===== src/rtl/cpu_ctrl_pkg.sv =====
// Shared types and constants for the CPU pipeline control blocks.
package cpu_ctrl_pkg;

  localparam int unsigned CNT_W = 32;
  localparam logic [4:0]  XZR   = 5'd31;

  typedef enum logic [1:0] {
    RUN      = 2'd0,
    MEM_WAIT = 2'd1,
    ERR      = 2'd2
  } state_t;

endpackage


===== src/rtl/sat_counter32.sv =====
// Saturating event counter used for the pipeline performance counters.
module sat_counter32
  import cpu_ctrl_pkg::*;
(
  input  logic             clk,
  input  logic             reset,
  input  logic             inc,
  output logic [CNT_W-1:0] count
);

  logic [CNT_W-1:0] r_count;

  always_ff @(posedge clk) begin
    if (reset) begin
      r_count <= '0;
    end else if (inc && (r_count != '1)) begin
      r_count <= r_count + CNT_W'(1);
    end
  end

  assign count = r_count;

endmodule


===== src/rtl/pipeline_hazard_ctrl.sv =====
// Pipeline sequencing: load-use stalls, taken-branch flushes and data-memory
// freezes, with stall/flush counters and a sticky memory timeout.
module pipeline_hazard_ctrl
  import cpu_ctrl_pkg::*;
#(
  parameter logic        DELAY_SLOT  = 1'b1,
  parameter int unsigned MEM_TIMEOUT = 16
)
(
  input  logic             clk,
  input  logic             reset,
  input  logic [4:0]       id_rn,
  input  logic [4:0]       id_rm,
  input  logic             id_uses_rn,
  input  logic             id_uses_rm,
  input  logic             id_br_taken,
  input  logic [4:0]       idex_rd,
  input  logic             idex_mem_read,
  input  logic             idex_reg_write,
  input  logic             exmem_mem_req,
  input  logic             mem_ready,
  output logic             pc_en,
  output logic             ifid_en,
  output logic             idex_en,
  output logic             exmem_en,
  output logic             ifid_flush,
  output logic             idex_bubble,
  output logic             memwr_bubble,
  output logic [CNT_W-1:0] stall_cnt,
  output logic [CNT_W-1:0] flush_cnt,
  output logic             mem_err
);

  localparam int unsigned WAIT_W = 8;

  state_t            r_state;
  state_t            w_state_nxt;
  logic [WAIT_W-1:0] r_wait_cnt;
  logic [WAIT_W-1:0] w_wait_cnt_nxt;
  logic              w_memwait;
  logic              w_loaduse;
  logic              w_stall_inc;
  logic              w_flush_inc;

  assign w_memwait = exmem_mem_req & ~mem_ready & (r_state != ERR);

  // A load whose result the ID instruction needs before MEM can forward it.
  assign w_loaduse = idex_mem_read & idex_reg_write & (idex_rd != XZR) &
                     ((id_uses_rn & (id_rn == idex_rd)) |
                      (id_uses_rm & (id_rm == idex_rd)));

  always_ff @(posedge clk) begin
    if (reset) begin
      r_state    <= RUN;
      r_wait_cnt <= '0;
    end else begin
      r_state    <= w_state_nxt;
      r_wait_cnt <= w_wait_cnt_nxt;
    end
  end

  always_comb begin
    w_state_nxt    = r_state;
    w_wait_cnt_nxt = r_wait_cnt;
    pc_en          = 1'b1;
    ifid_en        = 1'b1;
    idex_en        = 1'b1;
    exmem_en       = 1'b1;
    ifid_flush     = 1'b0;
    idex_bubble    = 1'b0;
    memwr_bubble   = 1'b0;

    // The wait counter holds the number of waiting cycles including this one.
    unique case (r_state)
      RUN: begin
        if (w_memwait) begin
          w_wait_cnt_nxt = WAIT_W'(1);
          w_state_nxt    = (MEM_TIMEOUT <= 1) ? ERR : MEM_WAIT;
        end
      end
      MEM_WAIT: begin
        if (!w_memwait) begin
          w_state_nxt = RUN;
        end else begin
          w_wait_cnt_nxt = r_wait_cnt + WAIT_W'(1);
          if (32'(w_wait_cnt_nxt) >= MEM_TIMEOUT) begin
            w_state_nxt = ERR;
          end
        end
      end
      ERR: begin
        w_state_nxt = ERR;
      end
      default: begin
        w_state_nxt = RUN;
      end
    endcase

    if (!reset) begin
      if ((r_state == ERR) || w_memwait) begin
        pc_en        = 1'b0;
        ifid_en      = 1'b0;
        idex_en      = 1'b0;
        exmem_en     = 1'b0;
        memwr_bubble = 1'b1;
      end else if (w_loaduse) begin
        pc_en       = 1'b0;
        ifid_en     = 1'b0;
        idex_bubble = 1'b1;
      end else if (!DELAY_SLOT && id_br_taken) begin
        ifid_flush = 1'b1;
      end
    end
  end

  assign mem_err     = (r_state == ERR);
  assign w_stall_inc = ~pc_en;
  assign w_flush_inc = ifid_flush;

  sat_counter32 u_stall_cnt (
    .clk   (clk),
    .reset (reset),
    .inc   (w_stall_inc),
    .count (stall_cnt)
  );

  sat_counter32 u_flush_cnt (
    .clk   (clk),
    .reset (reset),
    .inc   (w_flush_inc),
    .count (flush_cnt)
  );

endmodule

===== config.mk =====
export PLATFORM = asap7
export DESIGN_NAME = pipeline_hazard_ctrl
export DESIGN_NICKNAME = d
export VERILOG_FILES = /design/src/rtl/cpu_ctrl_pkg.sv /design/src/rtl/sat_counter32.sv /design/src/rtl/pipeline_hazard_ctrl.sv
export SDC_FILE = /design/constraint.sdc
export NUM_CORES = 1
export LEC_CHECK = 0
export ABC_CLOCK_PERIOD_IN_PS = 250
export BUFFER_PORTS_ARGS = -buffer_cell BUFx2_ASAP7_75t_R
export CORE_MARGIN = 1
export CORE_UTILIZATION = 45
export CORNER = BC
export DETAILED_ROUTE_END_ITERATION = 10
export GPL_ROUTABILITY_DRIVEN = 0
export PLACE_DENSITY = 0.71
export SLEW_MARGIN = 5
export SYNTH_ARGS = -nofsm -noshare
export SYNTH_HDL_FRONTEND = slang
export SYNTH_HIERARCHICAL = 1
export SYNTH_MINIMUM_KEEP_SIZE = 0
export SYNTH_SLANG_ARGS = --single-unit

===== constraint.sdc =====
# times in ps, capacitances in fF
create_clock -name clk -period 250 [get_ports clk]
set_clock_uncertainty 5 [all_clocks]
set_input_delay 12.5 -clock clk [delete_from_list [all_inputs] [get_ports clk]]
set_output_delay 12.5 -clock clk [all_outputs]
set_load 2 [all_outputs]

### Word level (Yosys, flattened, before mapping)

Index checks and enable logic that the tools add are counted.

| storage, ports and cells | value |
|---|---|
| flip-flop bits (word level) | 42 |
| latch bits | 0 |
| memory bits (writable) | 0 |
| bits in read-only memories | 0 |
| input port bits | 24 |
| word-level logic and storage cells | 49 |
| memories | 0 |

| operators by class | value |
|---|---|
| $add $sub $neg | 2 |
| $mul | 0 |
| divide/modulo/power cells | 0 |
| order comparisons | 1 |
| equal/unequal tests | 10 |
| shift-type cells | 0 |
| muxes and demuxes | 17 |
| bitwise operators | 10 |
| reductions and logical operators | 6 |

Operators with widths:

| operator | number |
|---|---|
| 32-bit by 1-bit adder with 32-bit output, second input constant | 1 |
| 32-bit != test, second input constant | 1 |
| 8-bit two-way mux | 2 |
| 8-bit one-hot mux with 2 select lines | 1 |
| 5-bit equality test | 2 |
| 1-bit two-way mux | 10 |
| 8-bit by 1-bit adder with 8-bit output, second input constant | 1 |
| 8-bit by 5-bit greater-or-equal comparator with 1-bit output, second input constant | 1 |
| 1-bit bitwise AND | 7 |
| 2-bit two-way mux | 3 |
| 2-bit != test, second input constant | 3 |
| 2-bit one-hot mux with 3 select lines | 1 |
| 5-bit != test, second input constant | 1 |
| 3-bit != test, second input constant | 1 |
| 3-bit AND reduction | 1 |
| 2-bit by 1-bit equality test with 1-bit output, second input constant | 1 |
| 2-bit equality test, second input constant | 1 |
| 2-bit zero test | 1 |
| 1-bit inverter | 2 |
| 2-bit AND reduction | 1 |
| 2-bit nonzero test | 1 |
| 1-bit logical AND | 1 |
| 1-bit logical OR | 1 |
| 1-bit bitwise OR | 1 |

### Logic depth before layout (Yosys ltp)

Gate-level depths: netlist (run 1).

| logic depth | value |
|---|---|
| word-level depth | 9 |
| depth in mapped cells | 8 |

### Hierarchy

Netlist (run 1), hierarchy kept.

Modules (own cells, without submodules):

| module | instances | cells each | area an instance (um^2) | sequential area each (um^2) |
|---|---|---|---|---|
| sat_counter32 | 2 | 198 | 24.903 | 9.331 |
| pipeline_hazard_ctrl | 1 | 102 | 12.072 | 2.916 |

### Worst setup path after synthesis (run 1)

No wires, ideal clock.

| path | value |
|---|---|
| path type | reg2reg |
| from | register r_state[1] |
| to | register u_stall_cnt.r_count[20] (netlist: u_stall_cnt/count[20]) |
| data arrival time | 222.1 ps |
| setup slack | 12.8 ps |
| cell stages (with the launch flop) | 9 |
| path buffers | 0 |
| period minus slack after synthesis | 237.2 ps |
| cell sequence | DFFHQNx1 INVx1 AOI22x1 NOR2x1 AO21x1 AND5x1 OAI21x1 OR3x1 OA211x2 |

| between the ends | value |
|---|---|
| longest elaborated chain between the ends | 7 |
| elaborated cells on any way between the ends | 8 |

Ends and longest elaborated chain:

| element | line | text |
|---|---|---|
| from (decl) | pipeline_hazard_ctrl.sv:36 | `state_t r_state;` |
| from (signal assigned) | pipeline_hazard_ctrl.sv:57 | `r_state <= w_state_nxt;` |
| 2-bit != test | pipeline_hazard_ctrl.sv:45 | `assign w_memwait = exmem_mem_req & ~mem_ready & (r_state != ERR);` |
| 1-bit bitwise AND | pipeline_hazard_ctrl.sv:45 |  |
| 1-bit logical OR * | pipeline_hazard_ctrl.sv:100 | `if ((r_state == ERR) \|\| w_memwait) begin` |
| 1-bit two-way mux * | pipeline_hazard_ctrl.sv:100 |  |
| 1-bit two-way mux * | pipeline_hazard_ctrl.sv:99 | `if (!reset) begin` |
| 1-bit inverter * | pipeline_hazard_ctrl.sv:117 | `assign w_stall_inc = ~pc_en;` |
| net w_stall_inc | pipeline_hazard_ctrl.sv:42 | `logic w_stall_inc;` |
| 1-bit logical AND * | sat_counter32.sv:16 | `end else if (inc && (r_count != '1)) begin` |
| to (signal assigned) | sat_counter32.sv:17 | `r_count <= r_count + CNT_W'(1);` |
| to (decl) | sat_counter32.sv:11 | `logic [CNT_W-1:0] r_count;` |

The timed path passes the listed nets; every way through them passes the cells marked *.
A chain may end at the register's enable or synchronous reset.

### Worst setup path in the final report (run 1)

| path | value |
|---|---|
| from | register r_state[1] |
| to | register u_stall_cnt.r_count[14] (netlist: u_stall_cnt/count[14]) |

Same word-level chain as after synthesis.

==> results of run 1 <==
## cell families (layout without fill, tap and decap cells)
kind of cell / count (synthesis) / count (layout) / synth area share (%)
flops: 74 / 74 / 34.9
other cells: 1 / 8 / 0.0707
compound gates: 103 / 103 / 21.1
buf+inv: 111 / 236 / 9.38
simple gates: 197 / 197 / 31.4
xor+xnor: 12 / 12 / 3.11
## worst min-delay path, cell delays in order
cell and delay, ps:
BUFx2 15, AND4x1 14, AO21x1 13, AO32x1 13
## area by class of cell
cell class | instances | share of cell area (%)
inverter | 90 | 5.27
multi-input combinational | 312 | 46.1
tie | 8 | 0.469
clock buffer | 16 | 2.52
sequential | 74 | 28.9
tap | 86 | 3.36
timing repair buffer | 130 | 13.4
## Yosys cell counts
master	instances
OR4x1	45
OR3x2	2
BUFx3	8
NOR3x1	6
OR2x2	12
AOI22x1	2
NAND3x1	3
OAI21x1	14
AND2x2	7
BUFx2	10
AOI221x1	10
BUFx6f	3
AND5x1	5
AO33x2	1
AO21x1	23
INVx1	90
AO32x1	1
OR5x1	15
OR3x1	32
DFFHQNx1	74
AND3x1	24
TIELOx1	1
OR4x2	5
AOI21x1	12
OA211x2	18
AOI211x1	15
OA21x2	7
AND4x1	10
XNOR2x2	12
NOR2x1	23
NAND2x1	8
## power groups by stage
| stage | combinational (mW) | sequential (mW) | clock [mW] |
|---|---|---|---|
| floorplan | 0.0556 | 0.466 | 0 |
| global placement | 0.0668 | 0.469 | 0 |
| detailed placement | 0.0675 | 0.469 | 0 |
| CTS | 0.0686 | 0.452 | 0.337 |
| global route | 0.0723 | 0.452 | 0.351 |
| finish | 0.0691 | 0.452 | 0.335 |
## repair_timing
action | CTS | global route
hold buffers | 3 | 0
endpoints found under the hold margin | 3 | 0
setup buffers | 0 | 0
## state kept, by name, indices dropped and copies added (netlist names)
signal,cells
r_wait_cnt,8
u_stall_cnt/count,32
r_state,2
u_flush_cnt/count,32
## how the worst max path moves through the flow
stage | from | endpoint | slack, ps
4_1_cts | r_state[1] | u_stall_cnt/count[14] | 12
6_report | r_state[1] | u_stall_cnt/count[14] | 12
5_1_grt | r_state[1] | u_stall_cnt/count[7] | 4
3_3_place_gp | idex_rd[0] | u_stall_cnt/count[14] | 15
2_1_floorplan | r_state[1] | u_stall_cnt/count[20] | 13
3_5_place_dp | idex_rd[0] | u_stall_cnt/count[14] | 14
## layer usage
metal,global-route usage [%],wire [µm]
M7,0,0
M6,0,0
M5,3.76,68
M4,2.71,113
M3,17.4,653
M2,19.8,536
## per-stage QoR
step	setup slack (ps)	hold WS [ps]
6_report	12.0	3.81
5_1_grt	3.56	2.30
4_1_cts	11.7	1.92
3_5_place_dp	13.5	32.5
3_3_place_gp	15.3	32.9
2_1_floorplan	12.8	17.4
==> flow_summary.yaml, run 1 <==
sta:
  period_needed_ps: 238
  rsz0062_at_grt: "no"
  period_share_pct: 95.2
  slew_violations: 0
  fmax_ghz: 4.20
  hold_viol_final: 0
  worstMarginPinSlew_ps: 116
  setup_viol: 0
  slew_headroom_pct: 63.9
  fin_tns_setup_ps: 0
yosys:
  synth.avg_cell_area_um2: 0.124
  synth_cell_type_count: 31
  ys_warn_count: 34
  ys_seq_area_share_pct: 34.9
  syn_area_um2: 61.9
  yosys.area.top_type: "DFFHQNx1"
  synthCells: 498
  netlist_top_cells_area: "DFFHQNx1, OR4x1, INVx1, OR3x1, AOI211x1"
  synth_seq_cells: 74
  synth_top_area_share_pct: 34.9
power:
  p_int_mw: 0.658
  p_per_area_nw_per_um2: 11500
  swShare_pct: 23.1
  leakagePower_nw: 47.1
  total_power_mw: 0.856
  peakVddDrop_v: 0.00405
  p_seq_share_pct: 52.8
  switchingPower_mw: 0.198
  comb_power_share_pct: 8.1
  clockPowerShare_pct: 39.1
routing:
  final_antenna_net_count: 0
  viasPerCell: 7.27
  drt_iter0_drc: 114
  wl_per_cell_um: 1.92
  num_vias: 5203
  drc: 0
  finalWirelength_um: 1370
  drt-pass1-iter-count: 4
global_routing:
  grt_max_degree: 44
  grt_pass1_wl_um: 2220
  overflow: 0
  grt_usage_pct: 8.93
  grt_pass1_vias: 4866
hold_path:
  hold_depth: 4
  worstHoldEndpoint: "r_wait_cnt[5]"
  hp-class: "primary input to flop"
  min_from: "exmem_mem_req"
layout:
  seq_area_um2: 21.6
  area_delta_synth_final_pct: 20.7
  fin_cells: 716
  design_area_um2: 74.7
  nNetsFinal: 649
  drive_gt1_share_pct: 33.3
  finish.utilization_pct: 55.1
  mostFrequentLayoutCell: "BUFx2"
  fill_cells: 730
  final_cell_mix: "BUFx2, INVx1, DFFHQNx1"
  num_antenna_cells: 0
  multi_input_area_um2: 34.5
clock_tree:
  ctsResizeCount: 0
  cts.sinks: 74
  cts_buffer_depth: 2
  clk_latency_ps: 47
  h-tree-depth: 3
  cts_tree: "built"
  root_buffer: "BUFx4"
  clkTransAtPathRegs_ps: 16
  numCtsBuffers: 9
critical_path:
  r2r_start: "r_state[1]"
  end_kind: "flop"
  arrival_ps: 268
  required_ps: 280
  critical_path_class: "flop to flop"
  cp_cell_sequence: "INVx1 > AOI22x1 > NOR2x1 > AO21x1 > AND5x1 > OAI21x1 > BUFx3 > OR3x1 > AOI211x1"
  critPathSlowestCell: "DFFHQNx1"
  r2r_end: "u_stall_cnt/count[14]"
  reg2reg_slack_ps: 12
  reg2reg_depth: 9
  crit_fanout: 5
  cp_top_family: "simple AND/OR/NAND/NOR gates"
  crit_buf_inv: 2
  worst-path-stages: 9
  slowest_delay_ps: 45
  startpoint_type: "flop"
placement:
  dpl_cell_area_um2: 72.6
  place_hpwl_um: 1040
  port_buffers: 93
  place_inst: 697
floorplanning:
  start_util_pct: 45.7
  fp-row-count: 43
  coreArea_um2: 135
  design.die.area_um2: 188
  die_h_um: 13.7
  num_io_pins: 96
  die_w_um: 13.7
run:
  drv_cap: 0
status:
  status: "finished clean"
(Power assumes the default switching activity.)
==> inputs of run 2 (changes only) <==
Settings changed: PLACE_DENSITY 0.71 to 0.8.
==> flow_summary.yaml, run 2 (synthesized netlist as in run 1, its figures left out) <==
clock_tree:
  cts.sinks: 74
  ctsResizeCount: 0
  clkTransAtPathRegs_ps: 18
  cts_buffer_depth: 2
  postCtsSetupBuffers: 0
  numCtsBuffers: 9
  cts_tree: "built"
  root_buffer: "BUFx4"
  clk_latency_ps: 48
  cts_hold_buffers: 3
  h-tree-depth: 3
layout:
  area_delta_synth_final_pct: 20.9
  final_cell_mix: "BUFx2, INVx1, DFFHQNx1"
  mostFrequentLayoutCell: "BUFx2"
  num_antenna_cells: 0
  nNetsFinal: 649
  finish.utilization_pct: 55.2
  drive_gt1_share_pct: 33.3
routing:
  finalWirelength_um: 1380
  drc: 0
  num_vias: 5186
  viasPerCell: 7.24
  final_antenna_net_count: 0
  drt-pass1-iter-count: 4
  wl_per_cell_um: 1.92
  drt_iter0_drc: 117
sta:
  hold_viol_final: 0
  fmax_ghz: 4.10
  setup_viol: 0
  slew_violations: 0
  period_share_pct: 97.6
  period_needed_ps: 244
  worstMarginPinSlew_ps: 122
  slew_headroom_pct: 61.9
  fin_ws_ps: 5.96
  fin_tns_setup_ps: 0
  rsz0062_at_grt: "no"
global_routing:
  grt_pass1_wl_um: 2270
  grt_max_degree: 44
  overflow: 0
  grt_usage_pct: 9.02
  grt_pass1_vias: 5001
power:
  leakagePower_nw: 47.3
  peakVddDrop_v: 0.00441
  p_per_area_nw_per_um2: 11700
placement:
  port_buffers: 93
  place_hpwl_um: 1050
  place_ws_ps: 10.8
critical_path:
  reg2reg_depth: 8
  required_ps: 281
  end_kind: "flop"
  startpoint_type: "flop"
  r2r_start: "r_state[1]"
  critical_path_class: "flop to flop"
  reg2reg_slack_ps: 6
  startpoint: "r_state[1]"
  crit_fanout: 11
  r2r_end: "u_stall_cnt/count[7]"
  arrival_ps: 275
floorplanning:
  die_w_um: 13.7
  coreArea_um2: 135
  start_util_pct: 45.7
  num_io_pins: 96
  die_h_um: 13.7
  design.die.area_um2: 188
  fp-row-count: 43
run:
  drv_cap: 0
hold_path:
  min_from: "exmem_mem_req"
  worstHoldEndpoint: "r_wait_cnt[5]"
  hold_depth: 4
  hp-class: "primary input to flop"
status:
  status: "finished clean"
-- run 2: cell types whose count changed in the layout (fill, tap and decap cells not counted), sizes merged --
| cell | previous run | this run |
|---|---|---|
| BUF | 146 | 144 |
| INV | 90 | 92 |
-- run 2: layout make-up --
cell class,instances,area [µm²]
Clock buffer,14,1.81
Sequential cell,74,21.6
Fill cell,706,60.6
Timing Repair Buffer,130,9.97
Clock inverter,2,0.175
Tap cell,86,2.51
Tie cell,8,0.350
Inverter,90,3.94
Multi-Input combinational cell,312,34.5
-- run 2: worst max-delay path by stage --
stage                     slack, ps                     to
after floorplan                  13  u_stall_cnt/count[20]
after global placement           15   u_stall_cnt/count[6]
after detailed placement         11   u_stall_cnt/count[6]
after CTS                        11  u_stall_cnt/count[14]
after global routing              2  u_stall_cnt/count[14]
final                             6   u_stall_cnt/count[7]
-- run 2: critical path, cell delays in order, from the launching register on --
cell      delay, ps
DFFHQNx1         45
INVx1            20
AOI22x1          15
NOR2x1           19
AO21x1           22
OAI21x1          30
BUFx3            31
OR3x1            26
AOI211x1         11
-- run 2: stage by stage --
step / cell area, µm² / std cells / power, mW / hold WS (ps)
2_1_floorplan: 62.2 / 505 / 0.522 / 17.4
3_3_place_gp: 72.6 / 697 / 0.535 / 32.9
3_5_place_dp: 72.6 / 697 / 0.536 / 32.8
4_1_cts: 74.8 / 716 / 0.875 / 1.27
5_1_grt: 74.8 / 716 / 0.891 / 1.17
6_report: 74.8 / 716 / 0.874 / 2.59
-- run 2: per-layer routing --
metal	share of wire (%)	routed length, µm	vias up	GRT usage, %
M7	0	0	-	0
M2	36	501	2742	19.2
M4	8.1	112	84	2.46
M1	-	-	2041	-
M3	50	693	319	18.5
M5	4.9	68	0	3.69
M6	0	0	0	0
-- run 2: power by group --
part,internal [mW],switching [mW],total [mW]
Clock,0.186,0.166,0.353
Sequential,0.447,0.00413,0.452
Combinational,0.0320,0.0375,0.0695
